File: src/rtl/adc_scan_sequencer.sv
// Three-channel ADC scan sequencer: one scan per PWM trigger, coherent snapshot publish,
// stall timeout and overrun detection. Define ADC_OVERSAMPLE_EN to average four conversions per channel.
module adc_scan_sequencer #(
  parameter int          DATA_W      = 16,
  parameter int          TIMEOUT_CYC = 255,
  parameter int unsigned RESET_VAL   = 2048
) (
  input  logic              clk,
  input  logic              reset,
  input  logic              enable,
  input  logic              trigger,
  output logic              conv_start,
  output logic [1:0]        conv_ch,
  input  logic              conv_done,
  input  logic [DATA_W-1:0] conv_data,
  output logic [DATA_W-1:0] adc0,
  output logic [DATA_W-1:0] adc1,
  output logic [DATA_W-1:0] adc2,
  output logic              sample_valid,
  output logic              busy,
  output logic              timeout_err,
  output logic              overrun
);

  localparam int                TMR_W    = $clog2(TIMEOUT_CYC);
  localparam logic [TMR_W-1:0]  TMR_LAST = TMR_W'(TIMEOUT_CYC - 1);
  localparam logic [DATA_W-1:0] RST_V    = DATA_W'(RESET_VAL);

  typedef enum logic [1:0] {
    ST_IDLE = 2'd0,
    ST_REQ  = 2'd1,
    ST_WAIT = 2'd2
  } state_t;

  state_t            state_q, state_d;
  logic [1:0]        ch_q, ch_d;
  logic [TMR_W-1:0]  timer_q, timer_d;
  logic [DATA_W-1:0] sh0_q, sh0_d;
  logic [DATA_W-1:0] sh1_q, sh1_d;
  logic [DATA_W-1:0] adc0_q, adc0_d;
  logic [DATA_W-1:0] adc1_q, adc1_d;
  logic [DATA_W-1:0] adc2_q, adc2_d;
  logic              sv_q, sv_d;
  logic              terr_q, terr_d;
  logic              ovr_q, ovr_d;

  // Per-conversion result and whether it finishes the current channel.
  logic [DATA_W-1:0] result;
  logic              ch_complete;

`ifdef ADC_OVERSAMPLE_EN
  logic [1:0]        rep_q, rep_d;
  logic [DATA_W+1:0] acc_q, acc_d;
  logic [DATA_W+1:0] sum;

  always_comb begin
    sum         = acc_q + {2'b00, conv_data};
    result      = DATA_W'(sum >> 2);
    ch_complete = (rep_q == 2'd3);
  end
`else
  always_comb begin
    result      = conv_data;
    ch_complete = 1'b1;
  end
`endif

  // State register
  always_ff @(posedge clk) begin
    if (reset) begin
      state_q <= ST_IDLE;
      ch_q    <= 2'd0;
      timer_q <= '0;
      sh0_q   <= RST_V;
      sh1_q   <= RST_V;
      adc0_q  <= RST_V;
      adc1_q  <= RST_V;
      adc2_q  <= RST_V;
      sv_q    <= 1'b0;
      terr_q  <= 1'b0;
      ovr_q   <= 1'b0;
`ifdef ADC_OVERSAMPLE_EN
      rep_q   <= 2'd0;
      acc_q   <= '0;
`endif
    end else begin
      state_q <= state_d;
      ch_q    <= ch_d;
      timer_q <= timer_d;
      sh0_q   <= sh0_d;
      sh1_q   <= sh1_d;
      adc0_q  <= adc0_d;
      adc1_q  <= adc1_d;
      adc2_q  <= adc2_d;
      sv_q    <= sv_d;
      terr_q  <= terr_d;
      ovr_q   <= ovr_d;
`ifdef ADC_OVERSAMPLE_EN
      rep_q   <= rep_d;
      acc_q   <= acc_d;
`endif
    end
  end

  // Next-state logic. Handshake: conv_start is a one-cycle request for channel conv_ch;
  // the ADC answers with a one-cycle conv_done carrying conv_data, only one request outstanding.
  always_comb begin
    state_d = state_q;
    ch_d    = ch_q;
    timer_d = timer_q;
    sh0_d   = sh0_q;
    sh1_d   = sh1_q;
    adc0_d  = adc0_q;
    adc1_d  = adc1_q;
    adc2_d  = adc2_q;
    sv_d    = 1'b0;
    terr_d  = terr_q;
    ovr_d   = ovr_q;
`ifdef ADC_OVERSAMPLE_EN
    rep_d   = rep_q;
    acc_d   = acc_q;
`endif

    if (trigger && (state_q != ST_IDLE)) begin
      ovr_d = 1'b1;
    end

    unique case (state_q)
      ST_IDLE: begin
        if (trigger && enable && !terr_q) begin
          state_d = ST_REQ;
          ch_d    = 2'd0;
`ifdef ADC_OVERSAMPLE_EN
          rep_d   = 2'd0;
          acc_d   = '0;
`endif
        end
      end

      ST_REQ: begin
        if (!enable) begin
          state_d = ST_IDLE;
          ch_d    = 2'd0;
        end else begin
          state_d = ST_WAIT;
          timer_d = '0;
        end
      end

      ST_WAIT: begin
        if (!enable) begin
          // Abort silently: any done arriving now or later is dropped.
          state_d = ST_IDLE;
          ch_d    = 2'd0;
        end else if (conv_done) begin
          timer_d = '0;
`ifdef ADC_OVERSAMPLE_EN
          if (ch_complete) begin
            rep_d = 2'd0;
            acc_d = '0;
          end else begin
            rep_d = rep_q + 2'd1;
            acc_d = sum;
          end
`endif
          if (!ch_complete) begin
            state_d = ST_REQ;
          end else if (ch_q == 2'd2) begin
            adc0_d  = sh0_q;
            adc1_d  = sh1_q;
            adc2_d  = result;
            sv_d    = 1'b1;
            state_d = ST_IDLE;
            ch_d    = 2'd0;
          end else begin
            if (ch_q == 2'd0) begin
              sh0_d = result;
            end else begin
              sh1_d = result;
            end
            ch_d    = ch_q + 2'd1;
            state_d = ST_REQ;
          end
        end else if (timer_q == TMR_LAST) begin
          terr_d  = 1'b1;
          state_d = ST_IDLE;
          ch_d    = 2'd0;
        end else begin
          timer_d = timer_q + 1'b1;
        end
      end

      default: begin
        state_d = ST_IDLE;
        ch_d    = 2'd0;
      end
    endcase
  end

  // Output decode
  always_comb begin
    conv_start   = (state_q == ST_REQ);
    busy         = (state_q != ST_IDLE);
    conv_ch      = ch_q;
    adc0         = adc0_q;
    adc1         = adc1_q;
    adc2         = adc2_q;
    sample_valid = sv_q;
    timeout_err  = terr_q;
    overrun      = ovr_q;
  end

endmodule

File: config.mk
export PLATFORM = asap7
export DESIGN_NAME = adc_scan_sequencer
export DESIGN_NICKNAME = d
export VERILOG_FILES = /design/src/rtl/adc_scan_sequencer.sv
export SDC_FILE = /design/constraint.sdc
export NUM_CORES = 1
export LEC_CHECK = 0
export BUFFER_PORTS_ARGS = -buffer_cell BUFx2_ASAP7_75t_R
export CAP_MARGIN = 20
export CORE_ASPECT_RATIO = 0.75
export CORE_MARGIN = 1
export CORE_UTILIZATION = 40
export CORNER = TC
export DETAILED_ROUTE_END_ITERATION = 10
export HOLD_SLACK_MARGIN = 15.0
export RECOVER_POWER = 50
export SLEW_MARGIN = 10
export SYNTH_ARGS = -nofsm -noshare
export SYNTH_HDL_FRONTEND = slang
export SYNTH_SLANG_ARGS = --single-unit
export TNS_END_PERCENT = 10
File: constraint.sdc
# times in ps, capacitances in fF
create_clock -name clk -period 275 [get_ports clk]
set_input_delay 55 -clock clk [delete_from_list [all_inputs] [get_ports clk]]
set_output_delay 55 -clock clk [all_outputs]
set_load 1 [all_outputs]
==> flow_metrics.env, run 1 <==
export IMPL_status="completed"
export IMPL_drive_above_1_share_pct=45.3
export IMPL_maxCapViolCount=0
export IMPL_ys_top_cells_by_area="DFFHQNx1 47%, OA211x2 16%, NAND2x1 11%"
export IMPL_design_core_area_um2=143
export IMPL_required_ps=337
export IMPL_arrival_ps=324
export IMPL_diodes=0
export IMPL_syn_area_um2=58.8
export IMPL_hold_class="input port to flop"
export IMPL_num_vias=3952
export IMPL_nets=533
export IMPL_criticalPathCategory="flop to flop"
export IMPL_fp_dieArea_um2=200
export IMPL_dieHeight_um=12.5
export IMPL_seq_area_frac_synth_pct=47.1
export IMPL_yosysMostFrequentCell="DFFHQNx1"
export IMPL_io_buffer_count=75
export IMPL_fin_crit_sh_pct=95.1
export IMPL_fin_crit_ps=262
export IMPL_ys_async_sr_fraction_pct=0
export IMPL_htree_levels=3
export IMPL_cellPowerDensity_nw_per_um2=10800
export IMPL_leakagePower_nw=68.4
export IMPL_grt_pass1_vias=3537
export IMPL_critical_path_endpoint_type="flop"
export IMPL_fin_setup_tns_ps=0
export IMPL_synth_top_cell_area_share_pct=47.1
export IMPL_drtIter0Drc=135
export IMPL_yosysTopAreaCell="DFFHQNx1"
export IMPL_final_area_um2=66.9
export IMPL_wl_per_cell_um=1.86
export IMPL_routed_via_density=6.66
export IMPL_fmax_mhz=3820
export IMPL_ant_nets=0
export IMPL_startpoint_type="flop"
export IMPL_cts_tree="built"
export IMPL_io_pins=76
export IMPL_start_util_pct=41.1
export IMPL_dr_pass1_iters=4
export IMPL_num_rows=38
export IMPL_ys_ff_latch=95
export IMPL_syn_inst=440
export IMPL_hold_violations=0
export IMPL_place_gp_congestion=0.544
export IMPL_slew_limit_headroom_pct=69.2
export IMPL_synth_cell_type_count=31
export IMPL_die_x_um=16
export IMPL_grt_max_degree=78
export IMPL_drc=0
export IMPL_fin_skew_ps=4.56
export IMPL_worstPathMaxFanout=9
export IMPL_clk_pin_slew_ps=27
export IMPL_grtUsageTotal_pct=6.96
export IMPL_cts_buffers=9
export IMPL_yosys_warnings=1
export IMPL_total_power_mw=0.722
export IMPL_ir_worst_vdd_uv=3500
export IMPL_num_fill_cells=752
export IMPL_hpwl_um=788
export IMPL_gr_total_overflow=0
export IMPL_worst_slew_pin_transition_ps=98.5
export IMPL_slew_viol_final=0
export IMPL_ys_flop_type="DFFHQNx1"
export IMPL_cts_root_buf="BUFx4"
export IMPL_synthTopCellsByCount="95 x DFFHQNx1, 80 x OA211x2, 72 x NAND2x1, 64 x INVx1, 20 x BUFx2"
export IMPL_drt_wl_total_um=1100
export IMPL_setup_viol=0
export IMPL_synthToLayoutAreaGrowth_pct=13.8
export IMPL_grt_setup_unrepaired="no"
export IMPL_place_area_um2=65.1
export IMPL_synth_nets=461
export IMPL_clk_latency_ps=67
export IMPL_cts_sinks=95
export IMPL_grt_pass1_wl_um=1780
export IMPL_clock_path_buffers=2
export IMPL_postCtsSetupRepairBufs=0
export IMPL_syn_avg_cell_area_um2=0.134
where the power goes:
| part | switching, mW | internal [mW] | total (mW) |
|---|---|---|---|
| clock network | 0.139 | 0.106 | 0.245 |
| logic | 0.0322 | 0.0262 | 0.0584 |
| registers | 0.00414 | 0.415 | 0.419 |
state kept, by name, indices dropped and copies added, names as in the netlist:
signal,flops
conv_ch,2
timer_q,8
sh1_q,16
adc1,16
adc2,16
sh0_q,16
state_q,2
sample_valid,1
adc0,16
timeout_err,1
overrun,1
repair_timing:
item	CTS	global route
hold buffers	0	4
setup endpoints to repair	0	3
hold endpoints to repair	0	5
resized for setup	0	2
final cells by class:
type | instances | area [µm²] | share of cell area (%)
Inverter | 66 | 2.92 | 4.36
Sequential cell | 95 | 27.7 | 41.4
Timing Repair Buffer | 96 | 7.41 | 11.1
Tap cell | 76 | 2.22 | 3.31
Multi-Input combinational cell | 244 | 24.9 | 37.2
Clock inverter | 3 | 0.277 | 0.414
Clock buffer | 13 | 1.52 | 2.27
worst max-delay path, cell delays in order (launching register included):
cell and delay (ps):
DFFHQNx1 63, OR4x1 48, OR5x2 75, OA211x2 46, AO21x2 26
through the flow:
stage | cells | hold slack [ps] | util [%] | setup WS, ps
after floorplan | 440 | 67.1 | - | 25.9
after CTS | 589 | 17.1 | 46.8 | 6.76
after global routing | 593 | 17.0 | 46.8 | 6.36
final | 593 | 22.0 | 46.8 | 13.4
after detailed placement | 573 | 70.1 | 45.5 | 12.2
after global placement | 573 | 69.6 | 45.5 | 14.7
layer usage:
layer	global-route usage (%)	part of all wire [%]	up-vias	wire [µm]
M5	2.33	3.7	0	41
M3	11.9	42	194	458
M2	16.7	46	2100	508
M4	3.32	8.4	48	93
M6	0	0	0	0
M1	-	-	1610	-
M7	0	0	-	0
path summary, 6_finish.rpt:
check	from	endpoint	slack, ps	cells after the start
hold / removal	conv_data[14]	sh1_q[14]	22	2
hold reg to reg	adc1[11]	adc1[11]	69	2
setup reg to reg	timer_q[4]	timer_q[7]	13	4
setup / recovery	timer_q[4]	timer_q[7]	13	4
placed cells by master (no fill, tap or decap), drive strengths merged:
| cell | synthesis | final |
|---|---|---|
| BUF | 35 | 109 |
| DFFHQN | 95 | 95 |
| OA211 | 80 | 80 |
| NAND2 | 72 | 72 |
| INV | 66 | 69 |
| OR2 | 19 | 19 |
| AO21 | 16 | 16 |
| AND2 | 9 | 9 |
| NOR2 | 9 | 9 |
| AND3 | 7 | 7 |
| AND5 | 5 | 5 |
| AND4 | 4 | 4 |
| OR4 | 3 | 3 |
| OA21 | 3 | 3 |
| OR3 | 3 | 3 |
| OR5 | 3 | 3 |
| NOR3 | 2 | 2 |
| AOI21 | 2 | 2 |
| AO32 | 1 | 1 |
| XOR2 | 1 | 1 |
| OAI21 | 1 | 1 |
| OA31 | 1 | 1 |
| AO211 | 1 | 1 |
| AO221 | 1 | 1 |
| OA22 | 1 | 1 |
kinds of logic (layout without fill, tap and decap cells):
| logic type | after synthesis | count (layout) | synth area share (%) |
|---|---|---|---|
| AOI/OAI and AO/OA | 107 | 107 | 20.9 |
| and+or+nand+nor | 136 | 136 | 21.3 |
| DFF | 95 | 95 | 47.1 |
| buffers and inverters | 101 | 178 | 10.4 |
| xor gates and xnor gates | 1 | 1 | 0.273 |
(Power assumes the default switching activity.)
==> run 2: changes to the inputs <==
- SETUP_SLACK_MARGIN: default -> 15.0
==> run 2 against run 1 <==
Against the previous run:
- clock-buffer cell count did not move
- utilization is 0.39 points higher
- hold slack gained 0.39 ps
- global-route usage unchanged
- clock power about the same
- sequential cell count stayed put
- largest power group unchanged
==> flow_metrics.env, run 2 (synthesis results as in run 1) <==
export IMPL_cellPowerDensity_nw_per_um2=10700
export IMPL_cts_buffers=9
export IMPL_dieHeight_um=12.5
export IMPL_wl_m3_um=468
export IMPL_dpl_worst_slack_ps=12.2
export IMPL_diodes=0
export IMPL_drt_wl_total_um=1110
export IMPL_grt_max_degree=78
export IMPL_critical_path_endpoint_type="flop"
export IMPL_hold_end="sh1_q[14]"
export IMPL_switching_share_pct=24.2
export IMPL_status="completed"
export IMPL_clkPwrFrac_pct=33.7
export IMPL_worst_slew_pin_transition_ps=99.1
export IMPL_drtIter0Drc=132
export IMPL_fp_dieArea_um2=200
export IMPL_critPathSlowestCell="DFFHQNx1"
export IMPL_nets=535
export IMPL_r2r_start="state_q[0]"
export IMPL_regArea_um2=27.7
export IMPL_io_pins=76
export IMPL_clock_path_buffers=2
export IMPL_fin_skew_ps=4.50
export IMPL_slew_limit_headroom_pct=69.0
export IMPL_wl_m4_um=95
export IMPL_slew_viol_final=0
export IMPL_worstHoldStart="conv_data[14]"
export IMPL_grt_pass1_wl_um=1780
export IMPL_clk_latency_ps=67
export IMPL_multiInputGateArea_um2=25.1
export IMPL_fin_crit_ps=256
export IMPL_hpwl_um=788
export IMPL_cts_tree="built"
export IMPL_maxCapViolCount=0
export IMPL_die_x_um=16
export IMPL_path_buf_inv=3
export IMPL_num_rows=38
export IMPL_required_ps=338
export IMPL_power_switching_mw=0.176
export IMPL_io_buffer_count=75
export IMPL_slowest_delay_ps=65
export IMPL_design_core_area_um2=143
export IMPL_hold_class="input port to flop"
export IMPL_layout_commonest_cell="DFFHQNx1"
export IMPL_num_vias=3959
export IMPL_routed_via_density=6.65
export IMPL_arrival_ps=319
export IMPL_grtUsageTotal_pct=6.96
export IMPL_final_cell_mix="95 x DFFHQNx1, 81 x BUFx2, 80 x OA211x2, 71 x NAND2x1, 62 x INVx1"
export IMPL_num_fill_cells=747
export IMPL_crit_family="buffers and inverters"
export IMPL_rr_worst_depth=6
export IMPL_intPower_mw=0.549
export IMPL_final_area_um2=67.5
export IMPL_startpoint_type="flop"
export IMPL_place_area_um2=65.1
export IMPL_drc=0
export IMPL_synthToLayoutAreaGrowth_pct=14.8
export IMPL_wl_m2_um=502
export IMPL_fin_crit_sh_pct=92.9
export IMPL_criticalPathCategory="flop to flop"
export IMPL_place_gp_congestion=0.544
export IMPL_fmax_mhz=3910
export IMPL_leakagePower_nw=69.5
export IMPL_ir_worst_vdd_uv=3500
export IMPL_gr_total_overflow=0
export IMPL_layout_setup_ws_ps=19.5
export IMPL_cts_root_buf="BUFx4"
export IMPL_cts_sinks=95
export IMPL_wl_per_cell_um=1.86
export IMPL_hold_violations=0
export IMPL_fin_setup_tns_ps=0
export IMPL_whs_path_depth=2
export IMPL_grt_pass1_vias=3532
export IMPL_power_frac_seq_pct=57.9
export IMPL_start_util_pct=41.1
export IMPL_r2r_end="adc0[7]"
export IMPL_path_cells="BUFx6f, BUFx2, AND5x2, BUFx3, NAND2x1, OA211x2"
export IMPL_setup_viol=0
export IMPL_p_comb_share_pct=8.4
export IMPL_worstPathMaxFanout=19
export IMPL_r2r_slack_ps=19
export IMPL_drive_above_1_share_pct=46.1
export IMPL_grt_setup_unrepaired="yes"
export IMPL_ant_nets=0
export IMPL_htree_levels=3
export IMPL_dr_pass1_iters=4
export IMPL_cp_startpoint="state_q[0]"
export IMPL_clk_pin_slew_ps=27
[run 2: worst max path at each step]
stage                       to  slack [ps]  depth (start not counted)
global placement    timer_q[6]          15                          4
global route           adc0[8]          10                          6
floorplan           timer_q[6]          26                          5
detailed placement  timer_q[6]          12                          4
finish                 adc0[7]          19                          6
CTS                 timer_q[7]          14                          4
[run 2: area by class of cell]
type / instances / share of cell area, %
inverter: 66 / 4.36
clock inverter: 3 / 0.410
clock buffer: 13 / 2.25
timing repair buffer: 98 / 11.5
sequential: 95 / 41.0
multi-input combinational: 244 / 37.2
tap: 76 / 3.28
[run 2: power by group through the flow]
stage	Sequential [mW]	Combinational (mW)	Clock, mW
5_1_grt	0.420	0.0647	0.260
3_5_place_dp	0.438	0.0572	0
4_1_cts	0.419	0.0583	0.248
6_report	0.420	0.0608	0.244
3_3_place_gp	0.437	0.0569	0
2_1_floorplan	0.437	0.0429	0
[run 2: repair_timing]
| action | in CTS | in global routing |
|---|---|---|
| setup buffers | 0 | 2 |
| hold buffers | 0 | 4 |
| cloned | 0 | 0 |
| endpoints found under the setup margin | 7 | 8 |
| resized for setup | 2 | 4 |
| hold endpoints to repair | 0 | 5 |
[run 2: routing by layer]
| metal | track usage (%) | up-vias | part of all wire (%) |
|---|---|---|---|
| M1 | - | 1614 | - |
| M2 | 16.8 | 2110 | 45 |
| M3 | 11.9 | 186 | 42 |
| M4 | 3.32 | 49 | 8.6 |
| M5 | 2.33 | 0 | 3.7 |
| M6 | 0 | 0 | 0 |
| M7 | 0 | - | 0 |
[run 2: per-stage QoR]
stage	total power, mW	hold WS (ps)	instances	utilization (%)
2_1_floorplan	0.480	67.1	440	-
3_3_place_gp	0.494	69.6	573	45.5
3_5_place_dp	0.495	70.1	573	45.5
4_1_cts	0.726	17.1	589	46.8
5_1_grt	0.745	17.0	595	47.2
6_report	0.725	22.4	595	47.2
==> run 3: changes to the inputs <==
- BUFFER_PORTS_ARGS: -buffer_cell BUFx2_ASAP7_75t_R -> default
- DONT_BUFFER_PORTS: default -> 1
==> run 3 against run 2 <==
Against the previous run:
- maximum frequency decreased by 5.2%
- sequential share of layout area increased by 3.2 points
- global-route usage decreased by 0.071 points
- worst setup slack got worse by 14 ps
- highest routed layer unchanged
==> flow_metrics.env, run 3 (synthesis results as in run 1) <==
export IMPL_fin_setup_tns_ps=0
export IMPL_drive_above_1_share_pct=37.6
export IMPL_instances_no_fill=531
export IMPL_path_buf_inv=2
export IMPL_required_ps=328
export IMPL_io_buffer_count=0
export IMPL_dieHeight_um=12.5
export IMPL_maxCapViolCount=0
export IMPL_multiInputGateArea_um2=25.1
export IMPL_fin_crit_ps=270
export IMPL_place_gp_congestion=0.532
export IMPL_grt_pass1_vias=3440
export IMPL_criticalPathCategory="flop to flop"
export IMPL_place_area_um2=59.3
export IMPL_final_area_um2=62.6
export IMPL_cts_sinks=95
export IMPL_drc=0
export IMPL_critPathSlowestCell="DFFHQNx1"
export IMPL_cellPowerDensity_nw_per_um2=11500
export IMPL_leakagePower_nw=60.7
export IMPL_arrival_ps=322
export IMPL_ant_nets=0
export IMPL_worstPathMaxFanout=58
export IMPL_layout_commonest_cell="DFFHQNx1"
export IMPL_grtUsageTotal_pct=6.89
export IMPL_cts_root_buf="BUFx4"
export IMPL_start_util_pct=41.1
export IMPL_grt_max_degree=59
export IMPL_design_core_area_um2=143
export IMPL_dr_pass1_iters=3
export IMPL_crit_family="buffers and inverters"
export IMPL_regArea_um2=27.7
export IMPL_cts_tree="built"
export IMPL_fmax_mhz=3710
export IMPL_path_cells="INVx1, AND5x2, BUFx10, OA211x2"
export IMPL_whs_ps=19.4
export IMPL_setup_viol=0
export IMPL_postCtsSetupRepairBufs=0
export IMPL_total_power_mw=0.722
export IMPL_status="completed"
export IMPL_ir_worst_vdd_uv=3520
export IMPL_drt_wl_total_um=1110
export IMPL_nets=472
export IMPL_routed_via_density=7.07
export IMPL_grt_setup_unrepaired="no"
export IMPL_layout_setup_ws_ps=5.44
export IMPL_diodes=0
export IMPL_htree_levels=3
export IMPL_placed_cells=495
export IMPL_fin_skew_ps=4.23
export IMPL_num_fill_cells=691
export IMPL_dpl_worst_slack_ps=9.72
export IMPL_cts_buffers=9
export IMPL_wl_per_cell_um=2.09
export IMPL_gr_total_overflow=0
export IMPL_clk_latency_ps=65
export IMPL_synthToLayoutAreaGrowth_pct=6.52
export IMPL_num_vias=3752
export IMPL_fin_crit_sh_pct=98.0
export IMPL_grt_pass1_wl_um=1740
export IMPL_final_cell_mix="95 x DFFHQNx1, 80 x OA211x2, 72 x NAND2x1, 64 x INVx1, 24 x BUFx2"
export IMPL_drtIter0Drc=97
export IMPL_hold_class="input port to flop"
export IMPL_critical_path_endpoint_type="flop"
export IMPL_hold_violations=0
export IMPL_worst_slew_pin_transition_ps=112
export IMPL_hpwl_um=766
export IMPL_clk_pin_slew_ps=28
export IMPL_io_pins=76
export IMPL_clock_path_buffers=2
export IMPL_slew_limit_headroom_pct=65.1
export IMPL_die_x_um=16
export IMPL_startpoint_type="flop"
export IMPL_slew_viol_final=0
export IMPL_post_route_util_pct=43.8
export IMPL_slowest_delay_ps=63
export IMPL_fp_dieArea_um2=200
export IMPL_num_rows=38
## run 3: area by class of cell
| class | count | share of cell area, % |
|---|---|---|
| sequential | 95 | 44.2 |
| tap | 76 | 3.54 |
| clock inverter | 1 | 0.163 |
| multi-input combinational | 245 | 40.1 |
| inverter | 66 | 4.66 |
| clock buffer | 14 | 2.77 |
| timing repair buffer | 34 | 4.52 |
## run 3: worst paths after layout
check / start / endpoint / slack (ps) / depth (start not counted)
worst min register to register: adc0[11] / adc0[11] / 70 / 2
worst max register to register: conv_ch[1] / adc2[2] / 5 / 4
worst min-delay path: conv_data[15] / sh1_q[15] / 19 / 2
worst max-delay path: conv_ch[1] / adc2[2] / 5 / 4
## run 3: what timing repair did
action	CTS	global route
pin swaps	0	1
hold endpoints to repair	42	1
gates resized for setup	1	1
endpoints found under the setup margin	6	22
cloned	0	1
hold buffers	19	1
## run 3: power breakdown
| group | total [mW] | switching, mW | internal, mW |
|---|---|---|---|
| Combinational | 0.0505 | 0.0281 | 0.0224 |
| Sequential | 0.420 | 0.00465 | 0.415 |
| Clock | 0.251 | 0.133 | 0.118 |
| Total | 0.722 | 0.166 | 0.556 |
## run 3: routing by layer
layer | vias up | global-route usage (%) | routed length [µm]
M1 | 1491 | - | -
M2 | 2016 | 16.3 | 497
M3 | 188 | 12.0 | 458
M4 | 57 | 3.22 | 103
M5 | 0 | 2.44 | 51
M6 | 0 | 0 | 0
M7 | - | 0 | 0
## run 3: worst register-to-register path: stages (launching register included)
cell and delay [ps]:
DFFHQNx1 63, INVx1 36, AND5x2 48, BUFx10 31, OA211x2 79
